[config.mk]
export PLATFORM = ihp-sg13g2
export DESIGN_NAME = pulse_train_ctrl
export DESIGN_NICKNAME = d
export VERILOG_FILES = /design/src/rtl/pulse_train_ctrl.sv
export SDC_FILE = /design/constraint.sdc
export NUM_CORES = 1
export LEC_CHECK = 0
export BUFFER_PORTS_ARGS = -buffer_cell sg13g2_buf_2
export CORE_MARGIN = 20
export CORE_UTILIZATION = 31
export CTS_CLUSTER_DIAMETER = 100
export CTS_CLUSTER_SIZE = 6
export DETAILED_ROUTE_END_ITERATION = 8
export MAX_ROUTING_LAYER = Metal4
export SLEW_MARGIN = 20
export SYNTH_ARGS = -nofsm -noshare
export SYNTH_HDL_FRONTEND = slang
export SYNTH_SLANG_ARGS = --single-unit
[constraint.sdc]
create_clock -name clk -period 3.9 [get_ports clk]
set_clock_uncertainty 0.2 [all_clocks]
set_input_delay 0.78 -clock clk [delete_from_list [all_inputs] [get_ports clk]]
set_output_delay 0.78 -clock clk [all_outputs]
set_load 0.005 [all_outputs]
[src/rtl/pulse_train_ctrl.sv]
// pulse_train_ctrl: programmable single/double pulse train sequencer.
// One down-counter is reloaded on every state change. sig_out is a registered
// copy of "FSM is in a HIGH state", so it lags the FSM by one cycle. Because of
// that lag, a pulse starts one edge after HIGH1 is entered, and a stop seen at
// the end of a HIGH state still leaves the final high cycle intact.
module pulse_train_ctrl #(
   parameter int               CNT_W        = 16,
   parameter logic [CNT_W-1:0] DEF_DELAY    = CNT_W'(0),
   parameter logic [CNT_W-1:0] DEF_PERIOD   = CNT_W'(100),
   parameter logic [CNT_W-1:0] DEF_WIDTH    = CNT_W'(2),
   parameter logic [CNT_W-1:0] DEF_INTERVAL = CNT_W'(5)
) (
   input  logic             clk,
   input  logic             rst_n,
   input  logic             cfg_valid,
   output logic             cfg_ready,
   input  logic [CNT_W-1:0] cfg_delay,
   input  logic [CNT_W-1:0] cfg_period,
   input  logic [CNT_W-1:0] cfg_width,
   input  logic [CNT_W-1:0] cfg_interval,
   input  logic             cfg_double,
   output logic             cfg_err,
   input  logic             start,
   input  logic             stop,
   output logic             sig_out,
   output logic             busy,
   output logic [CNT_W-1:0] pulse_cnt
);

   localparam logic [2:0] ST_IDLE  = 3'd0;
   localparam logic [2:0] ST_DELAY = 3'd1;
   localparam logic [2:0] ST_HIGH1 = 3'd2;
   localparam logic [2:0] ST_GAP   = 3'd3;
   localparam logic [2:0] ST_HIGH2 = 3'd4;
   localparam logic [2:0] ST_WAIT  = 3'd5;

   localparam logic [CNT_W-1:0] ONE     = CNT_W'(1);
   localparam logic [CNT_W-1:0] CNT_MAX = '1;

   logic [2:0]       state_reg, state_next;
   logic [CNT_W-1:0] cnt_reg, cnt_next;
   logic             stop_pend_reg, stop_pend_next;
   logic [CNT_W-1:0] delay_reg, period_reg, width_reg, interval_reg;
   logic             double_reg;
   logic             sig_out_reg, cfg_err_reg;
   logic [CNT_W-1:0] pulse_cnt_reg;

   logic             idle, cfg_take, cfg_ok, start_take, cnt_done, sig_next;
   logic [CNT_W:0]   iw_sum;

   assign idle       = (state_reg == ST_IDLE);
   assign cfg_take   = cfg_valid && idle;
   assign start_take = idle && start && !stop && !cfg_take;
   assign cnt_done   = (cnt_reg == '0);
   assign sig_next   = (state_reg == ST_HIGH1) || (state_reg == ST_HIGH2);
   assign iw_sum     = {1'b0, cfg_interval} + {1'b0, cfg_width};

   // Config legality: width nonzero, and every derived gap/wait lasts >= 1 cycle.
   always_comb begin
      cfg_ok = (cfg_width != '0);
      if (cfg_double)
         cfg_ok = cfg_ok && (cfg_interval > cfg_width) && ({1'b0, cfg_period} > iw_sum);
      else
         cfg_ok = cfg_ok && (cfg_period > cfg_width);
   end

   // Next-state and counter reload; each state lasts (loaded count + 1) cycles.
   always_comb begin
      state_next     = state_reg;
      cnt_next       = cnt_reg;
      stop_pend_next = stop_pend_reg;
      case (state_reg)
         ST_IDLE: begin
            stop_pend_next = 1'b0;
            if (start_take) begin
               if (delay_reg == '0) begin
                  state_next = ST_HIGH1;
                  cnt_next   = width_reg - ONE;
               end else begin
                  state_next = ST_DELAY;
                  cnt_next   = delay_reg - ONE;
               end
            end
         end
         ST_DELAY, ST_GAP, ST_WAIT: begin
            if (stop) begin
               state_next = ST_IDLE;
            end else if (cnt_done) begin
               state_next = (state_reg == ST_GAP) ? ST_HIGH2 : ST_HIGH1;
               cnt_next   = width_reg - ONE;
            end else begin
               cnt_next = cnt_reg - ONE;
            end
         end
         ST_HIGH1, ST_HIGH2: begin
            if (cnt_done) begin
               if (stop || stop_pend_reg) begin
                  state_next = ST_IDLE;
               end else if (state_reg == ST_HIGH1 && double_reg) begin
                  state_next = ST_GAP;
                  cnt_next   = interval_reg - width_reg - ONE;
               end else begin
                  state_next = ST_WAIT;
                  cnt_next   = (state_reg == ST_HIGH2)
                             ? period_reg - interval_reg - width_reg - ONE
                             : period_reg - width_reg - ONE;
               end
            end else begin
               cnt_next = cnt_reg - ONE;
               if (stop) stop_pend_next = 1'b1;
            end
         end
         default: state_next = ST_IDLE;
      endcase
   end

   // FSM state, counter and pending-stop flag.
   always_ff @(posedge clk or negedge rst_n) begin
      if (!rst_n) begin
         state_reg     <= ST_IDLE;
         cnt_reg       <= '0;
         stop_pend_reg <= 1'b0;
      end else begin
         state_reg     <= state_next;
         cnt_reg       <= cnt_next;
         stop_pend_reg <= stop_pend_next;
      end
   end

   // Configuration registers and the one-cycle reject flag.
   always_ff @(posedge clk or negedge rst_n) begin
      if (!rst_n) begin
         delay_reg    <= DEF_DELAY;
         period_reg   <= DEF_PERIOD;
         width_reg    <= DEF_WIDTH;
         interval_reg <= DEF_INTERVAL;
         double_reg   <= 1'b0;
         cfg_err_reg  <= 1'b0;
      end else begin
         cfg_err_reg <= cfg_take && !cfg_ok;
         if (cfg_take && cfg_ok) begin
            delay_reg    <= cfg_delay;
            period_reg   <= cfg_period;
            width_reg    <= cfg_width;
            interval_reg <= cfg_interval;
            double_reg   <= cfg_double;
         end
      end
   end

   // Registered pulse output and saturating leading-edge counter.
   always_ff @(posedge clk or negedge rst_n) begin
      if (!rst_n) begin
         sig_out_reg   <= 1'b0;
         pulse_cnt_reg <= '0;
      end else begin
         sig_out_reg <= sig_next;
         if (start_take)
            pulse_cnt_reg <= '0;
         else if (sig_next && !sig_out_reg && pulse_cnt_reg != CNT_MAX)
            pulse_cnt_reg <= pulse_cnt_reg + ONE;
      end
   end

   assign cfg_ready = idle;
   assign busy      = !idle;
   assign cfg_err   = cfg_err_reg;
   assign sig_out   = sig_out_reg;
   assign pulse_cnt = pulse_cnt_reg;

endmodule

## After elaboration in Yosys (flattened, before gate mapping)

Cells that the tools add are included.

- Add/subtract/negate cells: 12
- $mul: 0
- Div/mod/pow operators: 0
- $lt $le $gt $ge: 3
- Equality and inequality tests: 13
- Shift operators: 0
- Muxes and demuxes: 24
- Bitwise logic cells: 0
- Reductions and logical operators: 31

Operators by type and width:

| kind | count |
|---|---|
| $mux W16 | 10 |
| $sub A16 B1 Y16 const B | 6 |
| $sub A16 B16 Y16 | 4 |
| $pmux W16 S3 | 1 |
| $gt A16 B16 Y1 | 2 |
| $logic_not A16 Y1 | 2 |
| $mux W3 | 7 |
| $add A16 B16 Y17 | 1 |
| $gt A16 B17 Y1 | 1 |
| $add A16 B1 Y16 const B | 1 |
| $ne A16 B16 Y1 const B | 1 |
| $reduce_bool A16 Y1 | 1 |
| $logic_and A1 B1 Y1 | 12 |
| $pmux W3 S3 | 1 |
| $ne A2 B2 Y1 const B | 4 |
| $eq A3 B2 Y1 const B | 2 |
| $eq A3 B3 Y1 const B | 2 |
| $ne A3 B3 Y1 const B | 2 |
| $reduce_and A3 Y1 | 2 |
| $logic_not A1 Y1 | 5 |
| $reduce_and A4 Y1 | 1 |
| $reduce_bool A2 Y1 | 2 |
| $eq A3 B1 Y1 const B | 1 |
| $logic_not A3 Y1 | 1 |
| other kinds (8) | 11 |

- Flip-flop bits (word level): 103
- Latch bits: 0
- RAM bits: 0
- Bits in read-only memories: 0
- Output and inout port bits: 20
- Memories kept: 0

## Logic depth before layout (Yosys ltp)

Gate-level depths: netlist of the first run.

- Depth in word-level cells: 8
- Mapped depth: 19

## Least setup slack after synthesis of the first run

No wires, ideal clock.

- Kind: input port to flip-flop
- Start point: in cfg_interval[1]
- End point: reg delay_reg[11]
- Data arrival time: 2.742 ns
- Slack: 0.836 ns
- Stages: 18
- Buffers on the path: 7
- Path through: buf_8 -> a22oi_1 -> buf_2 -> or3_1 -> buf_8 -> a221oi_1 -> buf_4 -> o21ai_1 -> buf_4 -> and3_1 -> nor4_2 -> a21oi_1 -> nor4_2 -> a221oi_1 -> o21ai_1 -> buf_8 -> buf_8 -> mux2_1

- Cells in the longest elaborated chain, start to end: 5

Ends and longest elaborated chain:

| what | RTL line | source |
|---|---|---|
| start: declaration | 20 | `input logic [CNT_W-1:0] cfg_interval,` |
| $add A16 B16 Y17 or $gt A16 B16 Y1 (tied branches) | 56, 62 |  |
| $gt A16 B17 Y1 or $logic_and A1 B1 Y1 (tied branches) | 62 | `cfg_ok = cfg_ok && (cfg_interval > cfg_width) && ({1'b0, cfg_period} > iw_sum);` |
| $logic_and A1 B1 Y1 * | 62 |  |
| $mux W1 * | 61 | `if (cfg_double)` |
| $logic_and A1 B1 Y1 * | 141 | `if (cfg_take && cfg_ok) begin` |
| end signal: assignment | 142 | `delay_reg <= cfg_delay;` |
| end: declaration | 43 | `logic [CNT_W-1:0] delay_reg, period_reg, width_reg, interval_reg;` |

Mark *: on every way between the ends. The rest lies on a longest branch, timed or not.
A chain may end at the register's enable or synchronous reset.

## Worst setup path after layout of the first run

- Start point: in cfg_interval[0]
- End point: reg delay_reg[12]

Same word-level chain as after synthesis.

==> flow_metrics.py, run 1 <==
metrics = {
    "final_layout": {
        "area_growth_pct": -1.20,
        "design_area_mm2": 0.0216,
        "layout_commonest_cell": "o21ai_1",
        "nNetsFinal": 1802,
        "drive_gt1_frac": 0.0811,
        "layout_common_cells": "o21ai_1 (185), nand2_1 (157), nor2_1 (131)",
        "n_antenna_cell": 0,
        "final_core_util": 0.312,
        "final_cells": 1739,
    },
    "power_and_ir_drop": {
        "power_mw": 8.20,
        "p_leak_nw": 3060,
        "p_per_area_mw_per_mm2": 379,
        "max-vdd-ir-drop_mv": 9.19,
    },
    "sta": {
        "max_freq_mhz": 291,
        "slew_violations": 0,
        "tns_ps": 0,
        "hold_viol": 0,
        "finalSetupViolations": 0,
        "rsz0062_at_grt": "no",
        "fin_crit_ps": 3440,
        "drv_fanout": 1,
        "min_period_over_period": 0.881,
        "worstMarginPinSlew_ps": 481,
        "maxSlewHeadroom": 0.808,
    },
    "outcome": {
        "status": "finished with violations",
        "violations": "max-fanout violations",
    },
    "floorplan": {
        "die_area_mm2": 0.0935,
        "die_x_um": 306,
        "start_util": 0.316,
        "die_h_um": 306,
        "tap_cells": 0,
        "core_mm2": 0.0692,
        "rows": 69,
        "ios": 90,
    },
    "clocking": {
        "path_clk_slew_ps": 30,
        "cts.sinks": 103,
        "root_buffer": "buf_8",
        "post-cts-setup-buffers": 0,
        "postCtsHoldBufs": 0,
        "cts_buffers": 17,
        "cts_tree": "done",
        "ctsLongestPathBuffers": 2,
        "clock_latency_ps": 300,
        "cts_resized": 0,
        "h-tree-depth": 4,
    },
    "critical_path": {
        "start_kind": "primary input",
        "cp_data_arrival_time_ps": 3420,
        "critical-path-slowest-cell": "a21oi_1",
        "worst_r2r_path_depth": 13,
        "crit_top_cell": "o21ai_1",
        "required_ps": 3880,
        "regToRegSetupSlack_ps": 840,
        "path_cells": "buf_2 -> a22oi_1 -> nor3_1 -> o21ai_1 -> a21oi_1 -> nor4_1 -> nor4_2 -> a21oi_1 -> o21ai_1 -> nand2_1 -> o21ai_1 -> buf_4 -> buf_1 -> mux2_1",
        "crit_fanout": 8,
        "setup.worst_path.class": "in -> reg",
        "worstSetupEndpointType": "register",
        "max_stage_delay_ps": 320,
    },
    "grt": {
        "grt_overflow_total": 0,
        "grt_max_degree": 17,
        "grt_pass1_wl_um": 73300,
        "grt_pass1_vias": 11485,
        "grt_usage": 0.0892,
        "grt_antenna_before_repair": 0,
    },
    "route": {
        "via_per_inst": 6.73,
        "detail_route.wl_per_cell_um": 26.8,
        "vias": 11704,
        "drt_wl_total_um": 46700,
        "first_iter_violations": 686,
        "drt_first_pass_iters": 5,
        "drc": 0,
        "ant_nets": 0,
    },
    "placement": {
        "dpl.cell_count": 1713,
        "dp_hpwl_um": 38600,
        "place.gp.congestion": 0.638,
        "placed_area_mm2": 0.0208,
        "port-buffer-count": 89,
    },
    "synthesis": {
        "synth_seq_cells": 103,
        "yosysWarnings": 1,
        "yosysSeqAreaShare": 0.231,
        "synthesis.instances": 1722,
        "synth_area_mm2": 0.0219,
        "synth.distinct_cells": 39,
        "post_synth.cell_area_avg_um2": 12.7,
        "synth_fp_nets": 1792,
    },
    "hold_path": {
        "worstHoldPathType": "reg -> reg",
        "hold_depth": 2,
    },
    "job": {
        "cap_viol_max_count": 0,
    },
}
## logic make-up (layout without fill, tap and decap cells)
group	Yosys count	in the layout	share of synthesized area
AO/OA/AOI/OAI	409	409	0.188
XOR/XNOR	140	140	0.0929
buffers and inverters	287	304	0.143
flip-flops	103	103	0.231
multiplexers	54	54	0.0449
AND/OR/NAND/NOR	729	729	0.300
## area by class of cell
| cell class | count | area, um^2 |
|---|---|---|
| Fill cell | 4689 | 47600 |
| Multi-Input combinational cell | 1332 | 13700 |
| Sequential cell | 103 | 5050 |
| Timing Repair Buffer | 207 | 1680 |
| Clock buffer | 17 | 749 |
| Inverter | 71 | 388 |
| Clock inverter | 9 | 49.0 |
## path summary, 6_finish.rpt
| path | startpoint | to |
|---|---|---|
| worst max-delay path | cfg_interval[0] | delay_reg[12] |
| worst min-delay path | width_reg[11] | width_reg[11] |
| worst max register to register | interval_reg[6] | cnt_reg[14] |
| worst min register to register | width_reg[11] | width_reg[11] |
| max in group asynchronous | rst_n | pulse_cnt[4] |
| min in group asynchronous | rst_n | delay_reg[1] |
## cell usage after synthesis
master    instances  area share
buf_16           12       0.025
o21ai_1         185       0.077
or2_2             1     0.00050
a221oi_1         40       0.027
nand2_2           3      0.0015
nor2_1          131       0.043
buf_4            29       0.019
a22oi_1          41       0.020
buf_8            25       0.027
mux2_2            2      0.0018
or4_1             7      0.0046
nand2b_1         64       0.027
and4_1           10      0.0066
inv_1            70       0.017
nand2_1         157       0.052
nand3_1          62       0.026
xnor2_1          91       0.060
buf_2            55       0.023
nand2b_2          1     0.00066
nor4_2            7      0.0070
buf_1            95       0.032
nor2b_2           2      0.0012
or2_1            27       0.011
nand3b_1         11      0.0064
a21o_1           33       0.019
nand4_1          31       0.015
inv_2             1     0.00033
xor2_1           49       0.032
and2_1           41       0.017
a21oi_1         110       0.046
or3_1            13      0.0075
dfrbpq_1        103        0.23
nor3_1           72       0.030
nor3_2            3      0.0022
mux2_1           52       0.043
nor2b_1          36       0.015
nor2_2           11      0.0055
nor4_1           26       0.013
and3_1           13      0.0075
## metal layers
layer   wire length [um]  track usage  vias up  part of all wire
Metal1                 -            -     5960                 -
Metal2             22000        0.146     5394              0.47
Metal3             23000        0.115      350              0.49
Metal4              1690            0        0             0.036
Metal5                 0            -        -                 0
## critical path: cells and delay by family
kind,cells,cell delay [ps]
compound gates,6,1300
buf+inv,3,500
mux,1,190
simple gates,4,630
## per-stage QoR
step                      hold WS, ps  worst slack, ps
after global placement           82.2              284
after detailed placement         82.7              199
after CTS                        91.1              532
after global routing              110              219
after floorplan                  72.7              836
final                            86.1              464
## power breakdown
group	internal (mW)	total, mW	switching [mW]
Combinational	2.01	4.80	2.79
Clock	0.621	0.958	0.334
Sequential	2.07	2.44	0.369
Total	4.71	8.20	3.49
Note: power is estimated with default switching activity, not from simulation.
==> inputs of run 2 (changes only) <==
--- a/config.mk
+++ b/config.mk
@@ -7,7 +7,7 @@
 export LEC_CHECK = 0
 export BUFFER_PORTS_ARGS = -buffer_cell sg13g2_buf_2
 export CORE_MARGIN = 20
-export CORE_UTILIZATION = 31
+export CORE_UTILIZATION = 35
 export CTS_CLUSTER_DIAMETER = 100
 export CTS_CLUSTER_SIZE = 6
 export DETAILED_ROUTE_END_ITERATION = 8
==> run 2 against run 1 <==
  * The flow still finishes with violations (max-fanout violations)
  * Global-route usage grew 1.0 points
  * First-iteration DRC count grew 2.9%
  * Final cell count is essentially flat
  * Cell area is essentially flat
  * Combinational power is essentially flat
  * Sequential power is essentially flat
  * Flip-flop and latch count is the same
  * Core utilization grew 4.0 points
  * Non-clock buffer count shrank 1
  * Routed wire length grew 0.18%
  * Hold slack gained 8.7 ps
  * Via count shrank 0.17%
  * Critical path type unchanged
  * Largest power group unchanged
  * Highest routed layer unchanged
==> flow_metrics.py, run 2 (synthesized netlist as in run 1, its figures left out) <==
metrics = {
    "final_layout": {
        "n_antenna_cell": 0,
        "nNetsFinal": 1801,
        "area_growth_pct": -1.27,
        "layout_commonest_cell": "o21ai_1",
        "drive_gt1_frac": 0.0806,
        "layout_common_cells": "o21ai_1 (185), nand2_1 (157), nor2_1 (131)",
    },
    "route": {
        "vias": 11684,
        "ant_nets": 0,
        "first_iter_violations": 706,
        "via_per_inst": 6.72,
        "drt_wl_total_um": 46800,
        "detail_route.wl_per_cell_um": 26.9,
        "drt_first_pass_iters": 5,
        "drc": 0,
    },
    "floorplan": {
        "die_area_mm2": 0.0841,
        "ios": 90,
        "rows": 65,
        "die_x_um": 290,
        "die_h_um": 290,
        "tap_cells": 0,
        "core_mm2": 0.0613,
        "start_util": 0.357,
    },
    "clocking": {
        "h-tree-depth": 4,
        "cts.sinks": 103,
        "ctsLongestPathBuffers": 2,
        "cts_tree": "done",
        "cts_resized": 0,
        "postCtsHoldBufs": 0,
        "path_clk_slew_ps": 30,
        "post-cts-setup-buffers": 0,
        "clock_latency_ps": 310,
        "root_buffer": "buf_8",
        "cts_buffers": 17,
    },
    "outcome": {
        "violations": "max-fanout violations",
        "status": "finished with violations",
    },
    "sta": {
        "drv_fanout": 1,
        "slew_violations": 0,
        "hold_viol": 0,
        "tns_ps": 0,
        "finalSetupViolations": 0,
        "worstMarginPinSlew_ps": 472,
        "rsz0062_at_grt": "no",
        "max_freq_mhz": 309,
        "maxSlewHeadroom": 0.812,
        "fin_crit_ps": 3240,
        "min_period_over_period": 0.831,
        "setup_slack_ps": 660,
    },
    "power_and_ir_drop": {
        "pwr-share-clk": 0.119,
        "p_int_mw": 4.71,
        "max-vdd-ir-drop_mv": 37.6,
        "p_seq_frac": 0.298,
        "p_per_area_mw_per_mm2": 381,
        "switching_share": 0.428,
        "combinationalPowerShare": 0.583,
        "p_leak_nw": 2560,
        "p_switching_mw": 3.52,
    },
    "critical_path": {
        "crit_fanout": 8,
        "worstSetupEndpointType": "register",
        "setup.worst_path.class": "in -> reg",
        "start_kind": "primary input",
        "cp_data_arrival_time_ps": 3230,
        "required_ps": 3890,
    },
    "placement": {
        "place.gp.congestion": 0.640,
        "dp_hpwl_um": 38700,
        "dp_slack_ps": 343,
        "port-buffer-count": 89,
    },
    "grt": {
        "grt_antenna_before_repair": 0,
        "grt_overflow_total": 0,
        "grt_pass1_wl_um": 73600,
        "grt_max_degree": 17,
        "grt_pass1_vias": 11546,
        "grt_usage": 0.0997,
    },
    "hold_path": {
        "worstHoldPathType": "reg -> reg",
    },
    "job": {
        "cap_viol_max_count": 0,
    },
}
==> run 2: cell count changes in the layout (fill, tap and decap cells not counted) <==
| cell | change |
|---|---|
| buf_4 | -1 |
==> run 2: critical path, stage by stage <==
cell and delay [ps]:
buf_2 90, a22oi_1 150, or3_1 230, a221oi_1 210, buf_1 170, o21ai_1 170, nand2_1 80, xnor2_1 120
a22oi_1 120, nor4_2 180, a221oi_1 110, o21ai_1 140, buf_1 210, buf_1 240, mux2_1 200
==> run 2: layer usage <==
metal | track usage | vias to the layer above | part of all wire | wire (um)
Metal1 | - | 5964 | - | -
Metal2 | 0.166 | 5360 | 0.47 | 21800
Metal3 | 0.125 | 360 | 0.49 | 22700
Metal4 | 0.00132 | 0 | 0.048 | 2250
Metal5 | - | - | 0 | 0
==> run 2: power groups by stage <==
stage	combinational, mW	sequential (mW)	clock (mW)
2_1_floorplan	4.58	2.20	0
3_3_place_gp	4.60	2.45	0
3_5_place_dp	4.72	2.47	0
4_1_cts	4.74	2.46	0.994
5_1_grt	5.31	2.52	1.03
6_report	4.80	2.46	0.977
==> run 2: worst paths after layout <==
path,from,to,slack [ps],cells past startpoint
setup / recovery,cfg_width[1],delay_reg[4],660,15
hold / removal,interval_reg[0],interval_reg[0],90,2
setup reg to reg,width_reg[0],cnt_reg[14],890,14
hold reg to reg,interval_reg[0],interval_reg[0],90,2
max in group asynchronous,rst_n,width_reg[11],2000,5
min in group asynchronous,rst_n,delay_reg[0],500,1
==> run 2: layout make-up <==
class | count | area, um^2
Clock inverter | 9 | 49.0
Sequential cell | 103 | 5050
Multi-Input combinational cell | 1332 | 13700
Clock buffer | 17 | 749
Inverter | 71 | 388
Timing Repair Buffer | 206 | 1670
Fill cell | 4103 | 39700
==> run 2: through the flow <==
step | instances | hold slack, ps | util | power (mW) | instance area, um^2
floorplan | 1722 | 72.7 | - | 6.78 | 21900
global placement | 1712 | 93.0 | 0.339 | 7.06 | 20800
detailed placement | 1712 | 88.2 | 0.339 | 7.18 | 20800
CTS | 1738 | 96.8 | 0.352 | 8.19 | 21600
global route | 1738 | 123 | 0.352 | 8.86 | 21600
finish | 1738 | 94.7 | 0.352 | 8.23 | 21600
==> inputs of run 3 (changes only) <==
==> constraint.sdc (replaced) <==
create_clock -name clk -period 2.8 [get_ports clk]
set_clock_uncertainty 0.2 [all_clocks]
set_input_delay 0.56 -clock clk [delete_from_list [all_inputs] [get_ports clk]]
set_output_delay 0.56 -clock clk [all_outputs]
set_load 0.005 [all_outputs]
==> run 3 against run 2 <==
  * The run still ends with max-fanout violations unresolved
  * First-iteration DRC count up 1.6%
  * Register-to-register slack worse by 700 ps
  * Die area unchanged
  * Hold slack better by 8.2 ps
  * Cell area up 6.4%
  * Global-route usage about the same
  * Sequential power up 39%
  * Via count up 3.2%
  * Worst setup slack worse by 520 ps
  * Final cell count up 7.8%
==> flow_metrics.py, run 3 (synthesized netlist as in run 1, its figures left out) <==
metrics = {
    "route": {
        "drt_wl_total_um": 47300,
        "wl_metal4_um": 2130,
        "route.metal3.wl_um": 22500,
        "detail_route.wl_per_cell_um": 25.3,
        "via_per_inst": 6.44,
        "first_iter_violations": 717,
        "drc": 0,
        "drt_first_pass_iters": 5,
        "wl_metal2_um": 22600,
        "vias": 12057,
        "ant_nets": 0,
    },
    "floorplan": {
        "tap_cells": 0,
        "ios": 90,
        "start_util": 0.357,
        "die_h_um": 290,
        "rows": 65,
        "core_mm2": 0.0613,
        "die_area_mm2": 0.0841,
        "die_x_um": 290,
    },
    "critical_path": {
        "regToRegSetupSlack_ps": 190,
        "required_ps": 2780,
        "setup.worst_path.class": "in -> reg",
        "crit_top_cell": "buf_2",
        "worst_r2r_path_depth": 12,
        "crit_fanout": 8,
        "critical-path-slowest-cell": "or3_1",
        "worstSetupEndpointType": "register",
        "path_cells": "buf_2 -> a22oi_1 -> buf_2 -> or3_1 -> a221oi_1 -> buf_4 -> o21ai_1 -> and3_1 -> nor4_2 -> a21oi_1 -> nor4_2 -> a221oi_1 -> o21ai_1 -> buf_8 -> buf_16 -> buf_2 -> mux2_1",
        "start_kind": "primary input",
        "r2r-end": "cnt_reg[9]",
        "max_stage_delay_ps": 200,
        "r2r-start": "period_reg[4]",
        "cp_data_arrival_time_ps": 2650,
        "worstSetupStartpoint": "cfg_interval[1]",
    },
    "hold_path": {
        "hold_depth": 2,
        "worstHoldPathType": "reg -> reg",
        "holdPathEnd": "cnt_reg[3]",
        "min_from": "cnt_reg[3]",
    },
    "grt": {
        "grt_pass1_vias": 11869,
        "grt_antenna_before_repair": 0,
        "grt_pass1_wl_um": 74400,
        "grt_overflow_total": 0,
        "grt_max_degree": 17,
        "grt_usage": 0.100,
    },
    "sta": {
        "setup_slack_ps": 137,
        "maxSlewHeadroom": 0.856,
        "slew_violations": 0,
        "max_freq_mhz": 376,
        "worstMarginPinSlew_ps": 361,
        "drv_fanout": 1,
        "fin_crit_ps": 2660,
        "hold_viol": 0,
        "finalSetupViolations": 0,
        "min_period_over_period": 0.951,
    },
    "final_layout": {
        "nNetsFinal": 1936,
        "area_growth_pct": 5.03,
        "layout_common_cells": "buf_1 (211), o21ai_1 (185), nand2_1 (157)",
        "drive_gt1_frac": 0.0956,
        "n_antenna_cell": 0,
        "design_area_mm2": 0.0230,
        "layout_commonest_cell": "buf_1",
    },
    "clocking": {
        "root_buffer": "buf_8",
        "ctsLongestPathBuffers": 2,
        "cts_buffers": 17,
        "cts.sinks": 103,
        "h-tree-depth": 4,
        "path_clk_slew_ps": 30,
        "clock_latency_ps": 300,
        "postCtsHoldBufs": 0,
        "cts_tree": "done",
    },
    "placement": {
        "dp_hpwl_um": 39000,
        "dp_slack_ps": -235,
        "place.gp.congestion": 0.634,
        "placed_area_mm2": 0.0220,
        "port-buffer-count": 89,
    },
    "power_and_ir_drop": {
        "max-vdd-ir-drop_mv": 13.3,
        "power_mw": 11.7,
        "p_per_area_mw_per_mm2": 509,
        "p_leak_nw": 2490,
    },
    "job": {
        "cap_viol_max_count": 0,
    },
    "outcome": {
        "violations": "max-fanout violations",
        "status": "finished with violations",
    },
}
## run 3: changes by cell type in the layout (fill, tap and decap cells not counted)
cell / previous run / this run
buf_1: 114 / 211
buf_2: 91 / 113
buf_8: 1 / 10
buf_16: 16 / 21
buf_4: 1 / 3
nor3_1: 72 / 71
nor3_2: 3 / 4
## run 3: worst max-delay path, delay by kind of cell
kind	cells	cell delay [ps]
simple gates	4	590
mux	1	160
compound gates	6	720
buf+inv	6	620
## run 3: power breakdown
group	total, mW	switching, mW	internal (mW)
sequential	3.41	0.523	2.89
clock	1.34	0.475	0.865
combinational	6.95	3.92	3.03
total	11.7	4.92	6.78
## run 3: routing by layer
layer   part of all wire  global-route usage  vias to the layer above
Metal4             0.045             0.00142                        0
Metal2              0.48               0.168                     5449
Metal3              0.48               0.125                      376
Metal5                 0                   -                        -
Metal1                 -                   -                     6232
## run 3: layout make-up
type / instances / area [um^2]
fillers: 4074 / 38300
clock buffers: 17 / 749
multi-input cells: 1332 / 13700
inverters: 71 / 388
flip-flops and latches: 103 / 5050
clock inverters: 9 / 49.0
repair buffers: 341 / 3040
## run 3: timing repair
item / 4_1_cts / 5_1_grt
setup buffers: 0 / 14
setup endpoints to repair: 0 / 67
resized for setup: 0 / 10
## run 3: worst max-delay path by stage
stage	to	slack, ps	cells after the start
3_5_place_dp	width_reg[8]	-240	18
2_1_floorplan	delay_reg[11]	9	18
6_report	width_reg[8]	140	17
4_1_cts	width_reg[8]	90	18
3_3_place_gp	interval_reg[9]	-160	16
5_1_grt	period_reg[3]	-0.8	18
## run 3: per-stage QoR
stage | setup TNS (ps) | cells | util | hold slack (ps)
after detailed placement | -11600 | 1833 | 0.359 | 96.1
after CTS | 0 | 1859 | 0.372 | 106
after floorplan | 0 | 1722 | - | 72.7
after global routing | -0.790 | 1873 | 0.375 | 126
final | 0 | 1873 | 0.375 | 103
after global placement | -7790 | 1833 | 0.359 | 93.3
